`src/rtl/pico_pkg.sv`:
```
// Shared types and elaboration-time helpers for the PicoRISC-V fetch front-end.
package pico_pkg;

  typedef enum logic {
    S_HOLD  = 1'b0,
    S_FETCH = 1'b1
  } fetch_state_t;

  // ceil(log2(n)); returns 0 for n<=1
  function automatic int lg2(input int n);
    int r;
    r = 0;
    for (int i = 0; i < 31; i++)
      if ((1 << i) < n) r = i + 1;
    return r;
  endfunction

  // counters and pointers never shrink below one bit
  function automatic int max1(input int n);
    return (n < 1) ? 1 : n;
  endfunction

  function automatic int beats_of(input int instr_w, input int bus_w);
    return instr_w / bus_w;
  endfunction

endpackage

```
`src/rtl/pico_sync_fifo.sv`:
```
// Synchronous FIFO with flush; head entry is read straight from the storage registers.
module pico_sync_fifo
  import pico_pkg::*;
#(
  parameter int WIDTH = 24,
  parameter int DEPTH = 4,
  parameter int PTR_W = max1(lg2(DEPTH)),
  parameter int CNT_W = lg2(DEPTH) + 1
) (
  input  logic             clk,
  input  logic             rst,
  input  logic             push,
  input  logic [WIDTH-1:0] push_data,
  input  logic             pop,
  input  logic             flush,
  output logic [WIDTH-1:0] head_data,
  output logic             head_valid,
  output logic [CNT_W-1:0] count
);

  logic [WIDTH-1:0] mem [DEPTH];
  logic [PTR_W-1:0] wr_ptr, rd_ptr;
  logic             do_push, do_pop;

  assign do_pop  = pop && (count != '0);
  assign do_push = push && ((count != CNT_W'(DEPTH)) || do_pop);

  always_ff @(posedge clk or posedge rst) begin
    if (rst) begin
      wr_ptr <= '0;
      rd_ptr <= '0;
      count  <= '0;
      for (int i = 0; i < DEPTH; i++) mem[i] <= '0;
    end else if (flush) begin
      wr_ptr <= '0;
      rd_ptr <= '0;
      count  <= '0;
    end else begin
      if (do_push) begin
        mem[wr_ptr] <= push_data;
        wr_ptr      <= wr_ptr + 1'b1;
      end
      if (do_pop) rd_ptr <= rd_ptr + 1'b1;
      count <= count + CNT_W'(do_push) - CNT_W'(do_pop);
    end
  end

  assign head_data  = mem[rd_ptr];
  assign head_valid = (count != '0);

endmodule

```
`src/rtl/pico_fetch_unit.sv`:
```
// Instruction fetch front-end: assembles BUS_W beats into instructions and queues them with their PC.
// Optional PICO_FETCH_PERF_EN adds saturating fetched/flushed event counters.
module pico_fetch_unit
  import pico_pkg::*;
#(
  parameter int PC_W     = 8,
  parameter int INSTR_W  = 16,
  parameter int BUS_W    = 8,
  parameter int DEPTH    = 4,
  parameter int RESET_PC = 0
) (
  input  logic                                  clk,
  input  logic                                  rst,
  output logic                                  mem_req,
  output logic [PC_W+lg2(INSTR_W/BUS_W)-1:0]    mem_addr,
  input  logic                                  mem_ack,
  input  logic [BUS_W-1:0]                      mem_rdata,
  output logic                                  instr_valid,
  input  logic                                  instr_ready,
  output logic [INSTR_W-1:0]                    instr_data,
  output logic [PC_W-1:0]                       instr_pc,
  input  logic                                  redirect_valid,
  input  logic [PC_W-1:0]                       redirect_pc
`ifdef PICO_FETCH_PERF_EN
  ,
  output logic [15:0]                           perf_fetched,
  output logic [15:0]                           perf_flushed
`endif
);

  localparam int BEATS    = beats_of(INSTR_W, BUS_W);
  localparam int BEATS_LG = lg2(BEATS);
  localparam int BEAT_W   = max1(BEATS_LG);
  localparam int ADDR_W   = PC_W + BEATS_LG;
  localparam int CNT_W    = lg2(DEPTH) + 1;

  fetch_state_t        state;
  logic [PC_W-1:0]     pc;
  logic [BEAT_W-1:0]   beat;
  logic [INSTR_W-1:0]  asm_q, asm_nxt;
  logic                fetch_ack, last_beat, push, pop, space;
  logic [CNT_W-1:0]    fifo_count, count_nxt;

  function automatic logic [ADDR_W-1:0] addr_of(input logic [PC_W-1:0] p,
                                                input logic [BEAT_W-1:0] b);
    return (ADDR_W'(p) << BEATS_LG) | ADDR_W'(b);
  endfunction

  assign fetch_ack = (state == S_FETCH) && mem_ack;
  assign last_beat = (beat == BEAT_W'(BEATS - 1));
  assign push      = fetch_ack && last_beat && !redirect_valid;
  assign pop       = instr_valid && instr_ready && !redirect_valid;

  // A new instruction is only started if its eventual push is guaranteed a slot.
  assign count_nxt = fifo_count + CNT_W'(push) - CNT_W'(pop);
  assign space     = (count_nxt < CNT_W'(DEPTH));

  always_comb begin
    asm_nxt = asm_q;
    asm_nxt[int'(beat)*BUS_W +: BUS_W] = mem_rdata;
  end

  always_ff @(posedge clk or posedge rst) begin
    if (rst) begin
      state    <= S_HOLD;
      pc       <= PC_W'(RESET_PC);
      beat     <= '0;
      asm_q    <= '0;
      mem_req  <= 1'b0;
      mem_addr <= '0;
    end else if (redirect_valid) begin
      state    <= S_FETCH;
      pc       <= redirect_pc;
      beat     <= '0;
      mem_req  <= 1'b1;
      mem_addr <= addr_of(redirect_pc, '0);
    end else if (state == S_FETCH) begin
      if (mem_ack) begin
        asm_q <= asm_nxt;
        if (last_beat) begin
          beat <= '0;
          pc   <= pc + 1'b1;
          if (space) begin
            mem_addr <= addr_of(pc + 1'b1, '0);
          end else begin
            state   <= S_HOLD;
            mem_req <= 1'b0;
          end
        end else begin
          beat     <= beat + 1'b1;
          mem_addr <= addr_of(pc, beat + 1'b1);
        end
      end
    end else if (space) begin
      state    <= S_FETCH;
      mem_req  <= 1'b1;
      mem_addr <= addr_of(pc, '0);
    end
  end

  pico_sync_fifo #(
    .WIDTH (INSTR_W + PC_W),
    .DEPTH (DEPTH)
  ) u_fifo (
    .clk        (clk),
    .rst        (rst),
    .push       (push),
    .push_data  ({pc, asm_nxt}),
    .pop        (pop),
    .flush      (redirect_valid),
    .head_data  ({instr_pc, instr_data}),
    .head_valid (instr_valid),
    .count      (fifo_count)
  );

`ifdef PICO_FETCH_PERF_EN
  always_ff @(posedge clk or posedge rst) begin
    if (rst) begin
      perf_fetched <= '0;
      perf_flushed <= '0;
    end else begin
      if (push && perf_fetched != 16'hFFFF) perf_fetched <= perf_fetched + 16'd1;
      if (redirect_valid && perf_flushed != 16'hFFFF) perf_flushed <= perf_flushed + 16'd1;
    end
  end
`else
  // event counters are not built in this configuration
`endif

endmodule

```
`config.mk`:
```
export PLATFORM = ihp-sg13g2
export DESIGN_NAME = pico_fetch_unit
export DESIGN_NICKNAME = d
export VERILOG_FILES = /design/src/rtl/pico_pkg.sv /design/src/rtl/pico_sync_fifo.sv /design/src/rtl/pico_fetch_unit.sv
export SDC_FILE = /design/constraint.sdc
export NUM_CORES = 1
export LEC_CHECK = 0
export BUFFER_PORTS_ARGS = -buffer_cell sg13g2_buf_4
export CAP_MARGIN = 20
export CORE_MARGIN = 17
export CORE_UTILIZATION = 40
export CTS_BUF_LIST = sg13g2_buf_8
export DETAILED_ROUTE_END_ITERATION = 6
export MAX_ROUTING_LAYER = Metal4
export PLACE_DENSITY = 0.61
export SYNTH_ARGS = -nofsm -noshare
export SYNTH_HDL_FRONTEND = slang
export SYNTH_SLANG_ARGS = --single-unit
```
`constraint.sdc`:
```
create_clock -name clk -period 2.7 [get_ports clk]
set_clock_uncertainty 0.05 [all_clocks]
set_input_delay 0 -clock clk [delete_from_list [all_inputs] [get_ports clk]]
set_output_delay 0 -clock clk [all_outputs]
set_load 0.02 [all_outputs]
```
==> impl_metrics.py, run 1 <==
metrics = {
    "synth": {
        "synth-seq-area-share": 0.573,
        "yosysWarnings": 1,
        "synth_ff_type": "dfrbpq_1",
        "postSynthAreaPerCell_um2": 20.4,
        "synth_cell_types": 28,
        "syn_area_um2": 11900,
        "netlist_instances": 582,
        "yosys_register_bits": 139,
        "syn_nets": 603,
    },
    "worst_setup_path": {
        "ff2ff_setup_slack_ps": 1090,
        "timing.rr.end": "u_fifo.mem[25]",
        "crit_path_start": "redirect_valid",
        "crit_path_frequent_cell": "buf_1",
        "slowest_stage": "dlygate4sd3_1",
        "endpoint": "mem_addr[7]",
        "critPathLaunchType": "input port",
        "worstPathRequired_ps": 2830,
        "critPathMaxFanout": 8,
        "cpPeakStageDelay_ps": 360,
        "reg2reg_depth": 7,
        "worst_setup_path_end_kind": "flop",
        "cp.arrival_ps": 1790,
        "crit_chain": "dlygate4sd3_1, buf_4, buf_1, nor2b_1, and4_1, xor2_1, a221oi_1, buf_1, mux2_1",
        "reg2reg_from": "state",
        "crit_type": "input port to flop",
    },
    "grt": {
        "track_usage": 0.0939,
        "antenna_found_initial": 0,
        "grt_first_pass_wirelength_mm": 33.7,
        "grt_pass1_vias": 5110,
        "grt_max_degree": 17,
        "grt_overflow_total": 0,
    },
    "timing": {
        "fin_crit_ps": 1660,
        "fin_tns_setup_ps": 0,
        "setup_viol": 0,
        "rsz0062_at_grt": "no",
        "drv_fanout": 1,
        "finalMaxSlewViolations": 0,
        "worst_pin_slew_ps": 400,
        "fin_crit_sh": 0.616,
        "hold_viol_final": 0,
        "relSlewSlack": 0.840,
        "timing.hold.ws_ps": 2.10,
        "fmaxAchievable_mhz": 601,
    },
    "pwr": {
        "p_sw_frac": 0.191,
        "p_sw_mw": 1.18,
        "seqPwrFrac": 0.543,
        "total_power_mw": 6.18,
        "pwr-share-comb": 0.134,
        "pwr_density_cell_nw_per_um2": 433,
        "p_int_mw": 5.00,
        "cellLeakagePower_nw": 1040,
        "p_clk_frac": 0.323,
        "ir_drop_v": 0.00594,
    },
    "cells_and_area": {
        "layout.nets": 746,
        "multi_input_comb_area_um2": 4570,
        "diodes": 0,
        "drive_gt1_frac": 0.149,
        "area_growth_pct": 20.1,
        "register_area_um2": 6810,
        "num-fill-cells": 1623,
        "final_area_um2": 14300,
    },
    "floorplanning": {
        "coreArea_um2": 29200,
        "die_area_um2": 42600,
        "die_h_um": 206,
        "io_pins": 56,
        "rows": 45,
        "num_tap_cells": 0,
        "start_util": 0.406,
        "die_x_um": 206,
    },
    "clocking": {
        "cts_tree": "done",
        "clkLatencyLatePin_ps": 300,
        "post_cts_resized": 0,
        "cts.sinks": 139,
        "clk_path_buf_depth": 3,
        "path_clk_slew_ps": 20,
        "cts_root_buf": "buf_8",
        "cts_inserted_buffers": 49,
        "cts_setup_buffers": 0,
        "postCtsHoldBufs": 17,
        "h-tree-depth": 5,
    },
    "route": {
        "routed_wl_mm": 21.1,
        "wl_per_cell_um": 28.8,
        "drtAntennaViolNets": 0,
        "via_count": 4705,
        "drt-pass1-iter-count": 4,
        "metal2Wirelength_mm": 11.1,
        "viasPerCell": 6.41,
        "dr.first_iter.drc_count": 261,
        "route.metal3.wl_mm": 9.75,
        "wl_metal4_um": 279,
        "drc": 0,
    },
    "flow_run": {
        "drv_cap": 0,
    },
    "outcome": {
        "outcome": "finished, violations left",
        "violations": "fanout limit",
    },
    "worst_hold_path": {
        "hp-class": "input port to async pin",
    },
    "placement": {
        "place_area_um2": 12800,
        "hpwlAfterDp_mm": 15.8,
        "place.gp.congestion": 0.612,
        "io_buffers": 55,
    },
}
-- cell usage after synthesis (8+ instances only) --
cell type	number	area share
buf_1	28	0.017
and2_1	18	0.014
mux4_1	24	0.077
nor2_1	62	0.038
xnor2_1	15	0.018
inv_1	13	0.0060
o21ai_1	44	0.034
nand2_1	46	0.028
nand3_1	8	0.0061
a21oi_1	78	0.060
dfrbpq_1	139	0.57
mux2_1	47	0.072
buf_2	22	0.017
-- through the flow --
stage,worst slack [ps],util,instances
final,1040,0.488,734
after global placement,1160,0.437,657
after global routing,929,0.488,734
after CTS,1060,0.488,734
after floorplan,69.6,-,582
after detailed placement,1100,0.437,657
-- layout make-up --
cell class,instances,share of cell area
Clock buffer,49,0.0810
Clock inverter,11,0.00420
Inverter,13,0.00496
Multi-Input combinational cell,378,0.320
Sequential cell,139,0.477
Timing Repair Buffer,144,0.112
-- sequential cells by signal, indices dropped and copies added, names as in the netlist --
| register | count |
|---|---|
| asm_q | 16 |
| beat | 1 |
| mem_addr | 9 |
| mem_req | 1 |
| pc | 8 |
| state | 1 |
| u_fifo.count | 3 |
| u_fifo.mem | 96 |
| u_fifo.rd_ptr | 2 |
| u_fifo.wr_ptr | 2 |
-- how the worst min path moves through the flow --
stage                          end      startpoint  cells after the start  slack [ps]
floorplan                    pc[5]  redirect_pc[5]                      2          60
global placement             pc[2]  redirect_valid                      2         120
detailed placement           pc[2]  redirect_valid                      2         120
CTS                  u_fifo.mem[0]             rst                      2         0.1
global route        u_fifo.mem[78]    mem_rdata[6]                      3           9
finish               u_fifo.mem[0]             rst                      2           2
-- logic make-up after synthesis --
logic type	synth area share
AO/OA/AOI/OAI	0.0967
XOR/XNOR	0.0257
buffers and inverters	0.0423
flip-flops	0.573
multiplexers	0.149
AND/OR/NAND/NOR	0.113
-- power groups by stage --
stage,Combinational (mW),Clock (mW),Sequential [mW]
after floorplan,0.507,0,3.35
after global placement,0.810,0,3.37
after detailed placement,0.817,0,3.38
after CTS,0.841,2.02,3.36
after global routing,0.904,2.12,3.38
final,0.825,2.00,3.36
-- metal layers --
| layer | vias up | share of wire | global-route usage |
|---|---|---|---|
| Metal1 | 2453 | - | - |
| Metal2 | 2200 | 0.53 | 0.160 |
| Metal5 | - | 0 | - |
| Metal3 | 52 | 0.46 | 0.115 |
| Metal4 | 0 | 0.013 | 0.000417 |
-- worst max-delay path, delay by kind of cell --
family / cells / cell delay [ps]
xor+xnor: 1 / 80
mux: 1 / 210
simple gates: 2 / 460
buf+inv: 4 / 870
compound gates: 1 / 180
-- cells in the final DEF (no fill, tap or decap), types with 8 or more instances in the layout --
| cell | count |
|---|---|
| buf_1 | 70 |
| o21ai_1 | 44 |
| buf_4 | 55 |
| mux4_1 | 24 |
| xnor2_1 | 15 |
| nand3_1 | 8 |
| nor2_1 | 62 |
| a21oi_1 | 78 |
| inv_1 | 24 |
| dfrbpq_1 | 139 |
| buf_8 | 49 |
| nand2_1 | 46 |
| and2_1 | 18 |
| mux2_1 | 47 |
| dlygate4sd3_1 | 17 |
No activity file was read; power rests on OpenSTA's default activity.
==> run 2, diff against run 1 <==
==> constraint.sdc (replaced) <==
create_clock -name clk -period 1.5 [get_ports clk]
set_clock_uncertainty 0.05 [all_clocks]
set_input_delay 0 -clock clk [delete_from_list [all_inputs] [get_ports clk]]
set_output_delay 0 -clock clk [all_outputs]
set_load 0.02 [all_outputs]
==> run 2 against run 1 <==
The run still ends with fanout limit unresolved. Cell count increased by 3.8%. Global-route usage grew 0.37 points. Clock power is 82% higher. Combinational power up 83%. Wire length is 3.3% higher. Design area rose by 2.1%. Setup slack worse by 970 ps. Worst hold slack better by 10 ps. Power is 81% higher.
==> impl_metrics.py, run 2 (synthesis results as in run 1) <==
metrics = {
    "outcome": {
        "outcome": "finished, violations left",
        "violations": "fanout limit",
    },
    "route": {
        "drt-pass1-iter-count": 4,
        "drtAntennaViolNets": 0,
        "via_count": 4836,
        "dr.first_iter.drc_count": 223,
        "wl_per_cell_um": 28.7,
        "viasPerCell": 6.35,
        "routed_wl_mm": 21.8,
        "drc": 0,
    },
    "cells_and_area": {
        "layout_common_cells": "dfrbpq_1 (138), a21oi_1 (78), buf_1 (75), nor2_1 (62), buf_4 (60)",
        "largest_reg_flops": 96,
        "final_common_cell": "dfrbpq_1",
        "diodes": 0,
        "multi_input_comb_area_um2": 4580,
        "area_growth_pct": 22.6,
        "register_area_um2": 6810,
        "largest-register": "u_fifo.mem",
        "layout.nets": 774,
        "top_regs": "u_fifo.mem x96, asm_q x16, mem_addr x9",
        "drive_gt1_frac": 0.178,
        "num-fill-cells": 1616,
        "utilization": 0.499,
    },
    "clocking": {
        "h-tree-depth": 5,
        "clkLatencyLatePin_ps": 300,
        "cts_tree": "done",
        "path_clk_slew_ps": 20,
        "cts.sinks": 139,
        "clk_path_buf_depth": 3,
        "cts_inserted_buffers": 49,
        "cts_root_buf": "buf_8",
    },
    "timing": {
        "hold_viol_final": 0,
        "drv_fanout": 1,
        "fin_crit_sh": 0.955,
        "setup_viol": 0,
        "worst_slack_ps": 66.8,
        "finalMaxSlewViolations": 0,
        "relSlewSlack": 0.864,
        "fmaxAchievable_mhz": 698,
        "worst_pin_slew_ps": 341,
        "fin_crit_ps": 1430,
    },
    "grt": {
        "metal4_usage": 0.00115,
        "grt_pass1_vias": 5190,
        "track_usage": 0.0976,
        "grt_first_pass_wirelength_mm": 34.9,
        "grt_max_degree": 17,
        "grt_use_metal2": 0.171,
        "gr-usage-metal3": 0.116,
        "busiest_layer": "Metal2",
        "grt_overflow_total": 0,
        "antenna_found_initial": 0,
    },
    "floorplanning": {
        "rows": 45,
        "io_pins": 56,
        "start_util": 0.406,
        "num_tap_cells": 0,
        "coreArea_um2": 29200,
        "die_area_um2": 42600,
        "die_x_um": 206,
        "die_h_um": 206,
    },
    "worst_setup_path": {
        "ff2ff_setup_slack_ps": 70,
        "crit_chain": "nand3_1, a21o_1, nor4_2, buf_2, buf_1, nor2_1, a21oi_1",
        "critPathLaunchType": "flop",
        "cpPeakStageDelay_ps": 220,
        "slowest_stage": "dfrbpq_2",
        "crit_path_start": "beat",
        "reg2reg_from": "beat",
        "worst_setup_path_end_kind": "flop",
        "worstPathRequired_ps": 1630,
        "path_buf_inv": 2,
        "cp.arrival_ps": 1560,
        "path_delay_family": "simple AND/OR/NAND/NOR gates",
        "crit_type": "flop to flop",
        "critPathMaxFanout": 8,
    },
    "pwr": {
        "ir_drop_v": 0.0101,
        "total_power_mw": 11.2,
        "pwr_density_cell_nw_per_um2": 768,
        "cellLeakagePower_nw": 1020,
    },
    "worst_hold_path": {
        "hp-class": "input port to flop",
        "min_from": "mem_rdata[6]",
    },
    "flow_run": {
        "drv_cap": 0,
    },
    "placement": {
        "place.gp.congestion": 0.582,
        "hpwlAfterDp_mm": 16.1,
        "pre_cts_slack_ps": -13.6,
        "io_buffers": 55,
    },
}
## run 2: cell types whose count changed in the layout (fill, tap and decap cells not counted)
cell,before,now
dlygate4sd3_1,17,16
dfrbpq_2,0,1
nor3_1,4,3
buf_8,49,51
buf_4,55,60
inv_1,24,23
dfrbpq_1,139,138
nor3_2,0,1
inv_2,0,1
buf_1,70,75
buf_2,2,19
## run 2: metrics by stage
stage          cells  hold slack, ps  area (µm²)  TNS, ps
2_1_floorplan    582            57.4       11900        0
5_1_grt          762            18.7       14600     -928
6_report         762            12.6       14600        0
3_5_place_dp     677             135       13000    -19.0
3_3_place_gp     677             135       13000        0
4_1_cts          755           0.594       14500        0
## run 2: area by class of cell
cell class / count / share of cell area
Sequential cell: 139 / 0.467
Clock inverter: 11 / 0.00411
Timing Repair Buffer: 172 / 0.130
Inverter: 13 / 0.00498
Clock buffer: 49 / 0.0793
Multi-Input combinational cell: 378 / 0.314
## run 2: path summary, 6_finish.rpt
kind,to,cells after the start
setup reg to reg,u_fifo.mem[31],7
max in group asynchronous,u_fifo.mem[68],4
min in group asynchronous,asm_q[0],3
hold reg to reg,u_fifo.mem[13],2
setup / recovery,u_fifo.mem[31],7
hold / removal,u_fifo.mem[78],3
## run 2: repair_timing
action,in CTS,in global routing
setup buffers,2,8
hold buffers,16,0
pin swaps,1,3
setup endpoints to repair,2,70
hold endpoints to repair,29,0
resized for setup,0,12
## run 2: report_power, final
| group | internal (mW) | switching, mW | total, mW |
|---|---|---|---|
| sequential | 5.81 | 0.234 | 6.05 |
| combinational | 0.798 | 0.714 | 1.51 |
| clock | 2.41 | 1.22 | 3.63 |
## run 2: routing by layer
layer / share of wire / wire [µm]
Metal5: 0 / 0
Metal4: 0.012 / 264
Metal3: 0.46 / 9980
Metal2: 0.53 / 11600
## run 2: tightest hold or removal path: stages
cell and delay [ps]:
buf_4 70, a21oi_1 150, a21oi_1 80
==> run 3, diff against run 2 <==
--- a/config.mk
+++ b/config.mk
@@ -7,7 +7,7 @@
 export LEC_CHECK = 0
 export BUFFER_PORTS_ARGS = -buffer_cell sg13g2_buf_4
 export CAP_MARGIN = 20
-export CORE_MARGIN = 17
+export CORE_MARGIN = 20
 export CORE_UTILIZATION = 40
 export CTS_BUF_LIST = sg13g2_buf_8
 export DETAILED_ROUTE_END_ITERATION = 6
==> run 3 against run 2 <==
The flow still finishes with violations (fanout limit). First-iteration DRC count decreased by 9.9%. Sequential share of layout area increased by 0.34 points. Global-route usage decreased by 0.59 points. Combinational power about the same. Setup slack improved by 41 ps. Highest routed layer unchanged. Clock power about the same. Non-clock buffer count decreased by 5. Worst hold slack improved by 7.0 ps.
==> impl_metrics.py, run 3 (synthesis results as in run 1) <==
metrics = {
    "outcome": {
        "outcome": "finished, violations left",
        "violations": "fanout limit",
    },
    "placement": {
        "placed_cells": 682,
        "place.gp.congestion": 0.609,
        "io_buffers": 55,
        "hpwlAfterDp_mm": 16.2,
    },
    "clocking": {
        "clkLatencyLatePin_ps": 300,
        "cts.sinks": 139,
        "cts_setup_buffers": 0,
        "clk_path_buf_depth": 3,
        "h-tree-depth": 5,
        "cts_tree": "done",
        "cts_inserted_buffers": 49,
        "path_clk_slew_ps": 20,
        "cts_root_buf": "buf_8",
    },
    "floorplanning": {
        "die_x_um": 212,
        "num_tap_cells": 0,
        "coreArea_um2": 28600,
        "start_util": 0.416,
        "die_area_um2": 45100,
        "io_pins": 56,
        "rows": 44,
        "die_h_um": 212,
    },
    "grt": {
        "track_usage": 0.0918,
        "grt_first_pass_wirelength_mm": 34.8,
        "grt_overflow_total": 0,
        "grt_pass1_vias": 5112,
        "antenna_found_initial": 0,
        "grt_max_degree": 17,
    },
    "route": {
        "drc": 0,
        "viasPerCell": 6.35,
        "drtAntennaViolNets": 0,
        "routed_wl_mm": 21.9,
        "drt-pass1-iter-count": 4,
        "dr.first_iter.drc_count": 201,
        "wl_per_cell_um": 28.9,
        "via_count": 4805,
    },
    "timing": {
        "worst_pin_slew_ps": 297,
        "fmaxAchievable_mhz": 718,
        "rsz0062_at_grt": "no",
        "finalMaxSlewViolations": 0,
        "hold_viol_final": 0,
        "setup_viol": 0,
        "fin_crit_sh": 0.928,
        "fin_crit_ps": 1390,
        "drv_fanout": 1,
        "fin_tns_setup_ps": 0,
        "relSlewSlack": 0.881,
    },
    "pwr": {
        "pwr-share-comb": 0.135,
        "total_power_mw": 11.2,
        "seqPwrFrac": 0.539,
        "p_sw_frac": 0.194,
        "p_clk_frac": 0.326,
        "pwr_density_cell_nw_per_um2": 773,
        "p_int_mw": 9.01,
        "ir_drop_v": 0.00642,
        "p_sw_mw": 2.17,
        "cellLeakagePower_nw": 980,
    },
    "worst_setup_path": {
        "cpPeakStageDelay_ps": 230,
        "worstPathRequired_ps": 1630,
        "critPathMaxFanout": 7,
        "critPathLaunchType": "flop",
        "worst_setup_path_end_kind": "flop",
        "crit_type": "flop to flop",
        "crit_chain": "nand3_1, a21o_1, nor4_2, buf_8, buf_2, mux2_1",
        "slowest_stage": "dfrbpq_1",
        "cp.arrival_ps": 1520,
    },
    "worst_hold_path": {
        "hp-class": "input port to flop",
    },
    "cells_and_area": {
        "layout_common_cells": "dfrbpq_1 (139), buf_1 (82), a21oi_1 (77), nor2_1 (62), buf_4 (55)",
        "fin_cells": 757,
        "final_common_cell": "dfrbpq_1",
        "layout.nets": 769,
        "diodes": 0,
        "largest-register": "u_fifo.mem",
        "largest_reg_flops": 96,
        "drive_gt1_frac": 0.164,
        "utilization": 0.506,
        "top_regs": "u_fifo.mem x96, asm_q x16, mem_addr x9",
        "area_growth_pct": 21.7,
    },
    "flow_run": {
        "drv_cap": 0,
    },
}
==> run 3: cell count changes in the layout (fill, tap and decap cells not counted), sizes merged <==
| cell | delta |
|---|---|
| dlygate4sd3 | -1 |
| buf | -4 |
==> run 3: worst paths after layout <==
check                                    start  slack [ps]              to  depth (start not counted)
worst max-delay path                     state         110  u_fifo.mem[42]                          6
max in group asynchronous                  rst         870           pc[0]                          4
worst min-delay path              mem_rdata[5]          20  u_fifo.mem[29]                          3
worst max register to register           state         110  u_fifo.mem[42]                          6
min in group asynchronous                  rst         110  u_fifo.mem[55]                          3
worst min register to register  u_fifo.mem[20]         230  u_fifo.mem[20]                          2
==> run 3: routing by layer <==
layer	track usage	up-vias	routed length [µm]
Metal5	-	-	0
Metal4	0	0	244
Metal3	0.109	44	10100
Metal2	0.161	2253	11500
Metal1	-	2508	-
==> run 3: power by group through the flow <==
| stage | combinational [mW] | sequential, mW | clock (mW) |
|---|---|---|---|
| 2_1_floorplan | 0.912 | 6.01 | 0 |
| 3_5_place_dp | 1.51 | 6.07 | 0 |
| 4_1_cts | 1.54 | 6.03 | 3.67 |
| 5_1_grt | 1.66 | 6.08 | 3.84 |
| 6_report | 1.51 | 6.03 | 3.64 |
| 3_3_place_gp | 1.48 | 6.05 | 0 |
==> run 3: cell type report <==
type / count / area, µm²
inverters: 13 / 72.6
multi-input cells: 378 / 4570
fillers: 1592 / 14100
clock buffers: 49 / 1160
clock inverters: 11 / 59.9
flip-flops and latches: 139 / 6810
repair buffers: 167 / 1790
==> run 3: per-stage QoR <==
stage,hold slack [ps],cell area [µm²],worst slack (ps)
2_1_floorplan,57.4,11900,29.7
3_3_place_gp,140,13000,154
3_5_place_dp,144,13000,121
4_1_cts,6.63,14500,78.6
5_1_grt,8.13,14500,5.40
6_report,19.6,14500,108
==> run 3: critical path, delay by kind of cell, from the launching register on <==
kind            cells  cell delay, ps
mux                 1             180
buf+inv             2             270
compound gates      1             210
simple gates        2             340
flops               1             230
==> run 3: what timing repair did <==
action	in CTS	in global routing
resized for setup	0	2
hold endpoints to repair	34	0
hold buffers	15	0
setup endpoints to repair	0	7
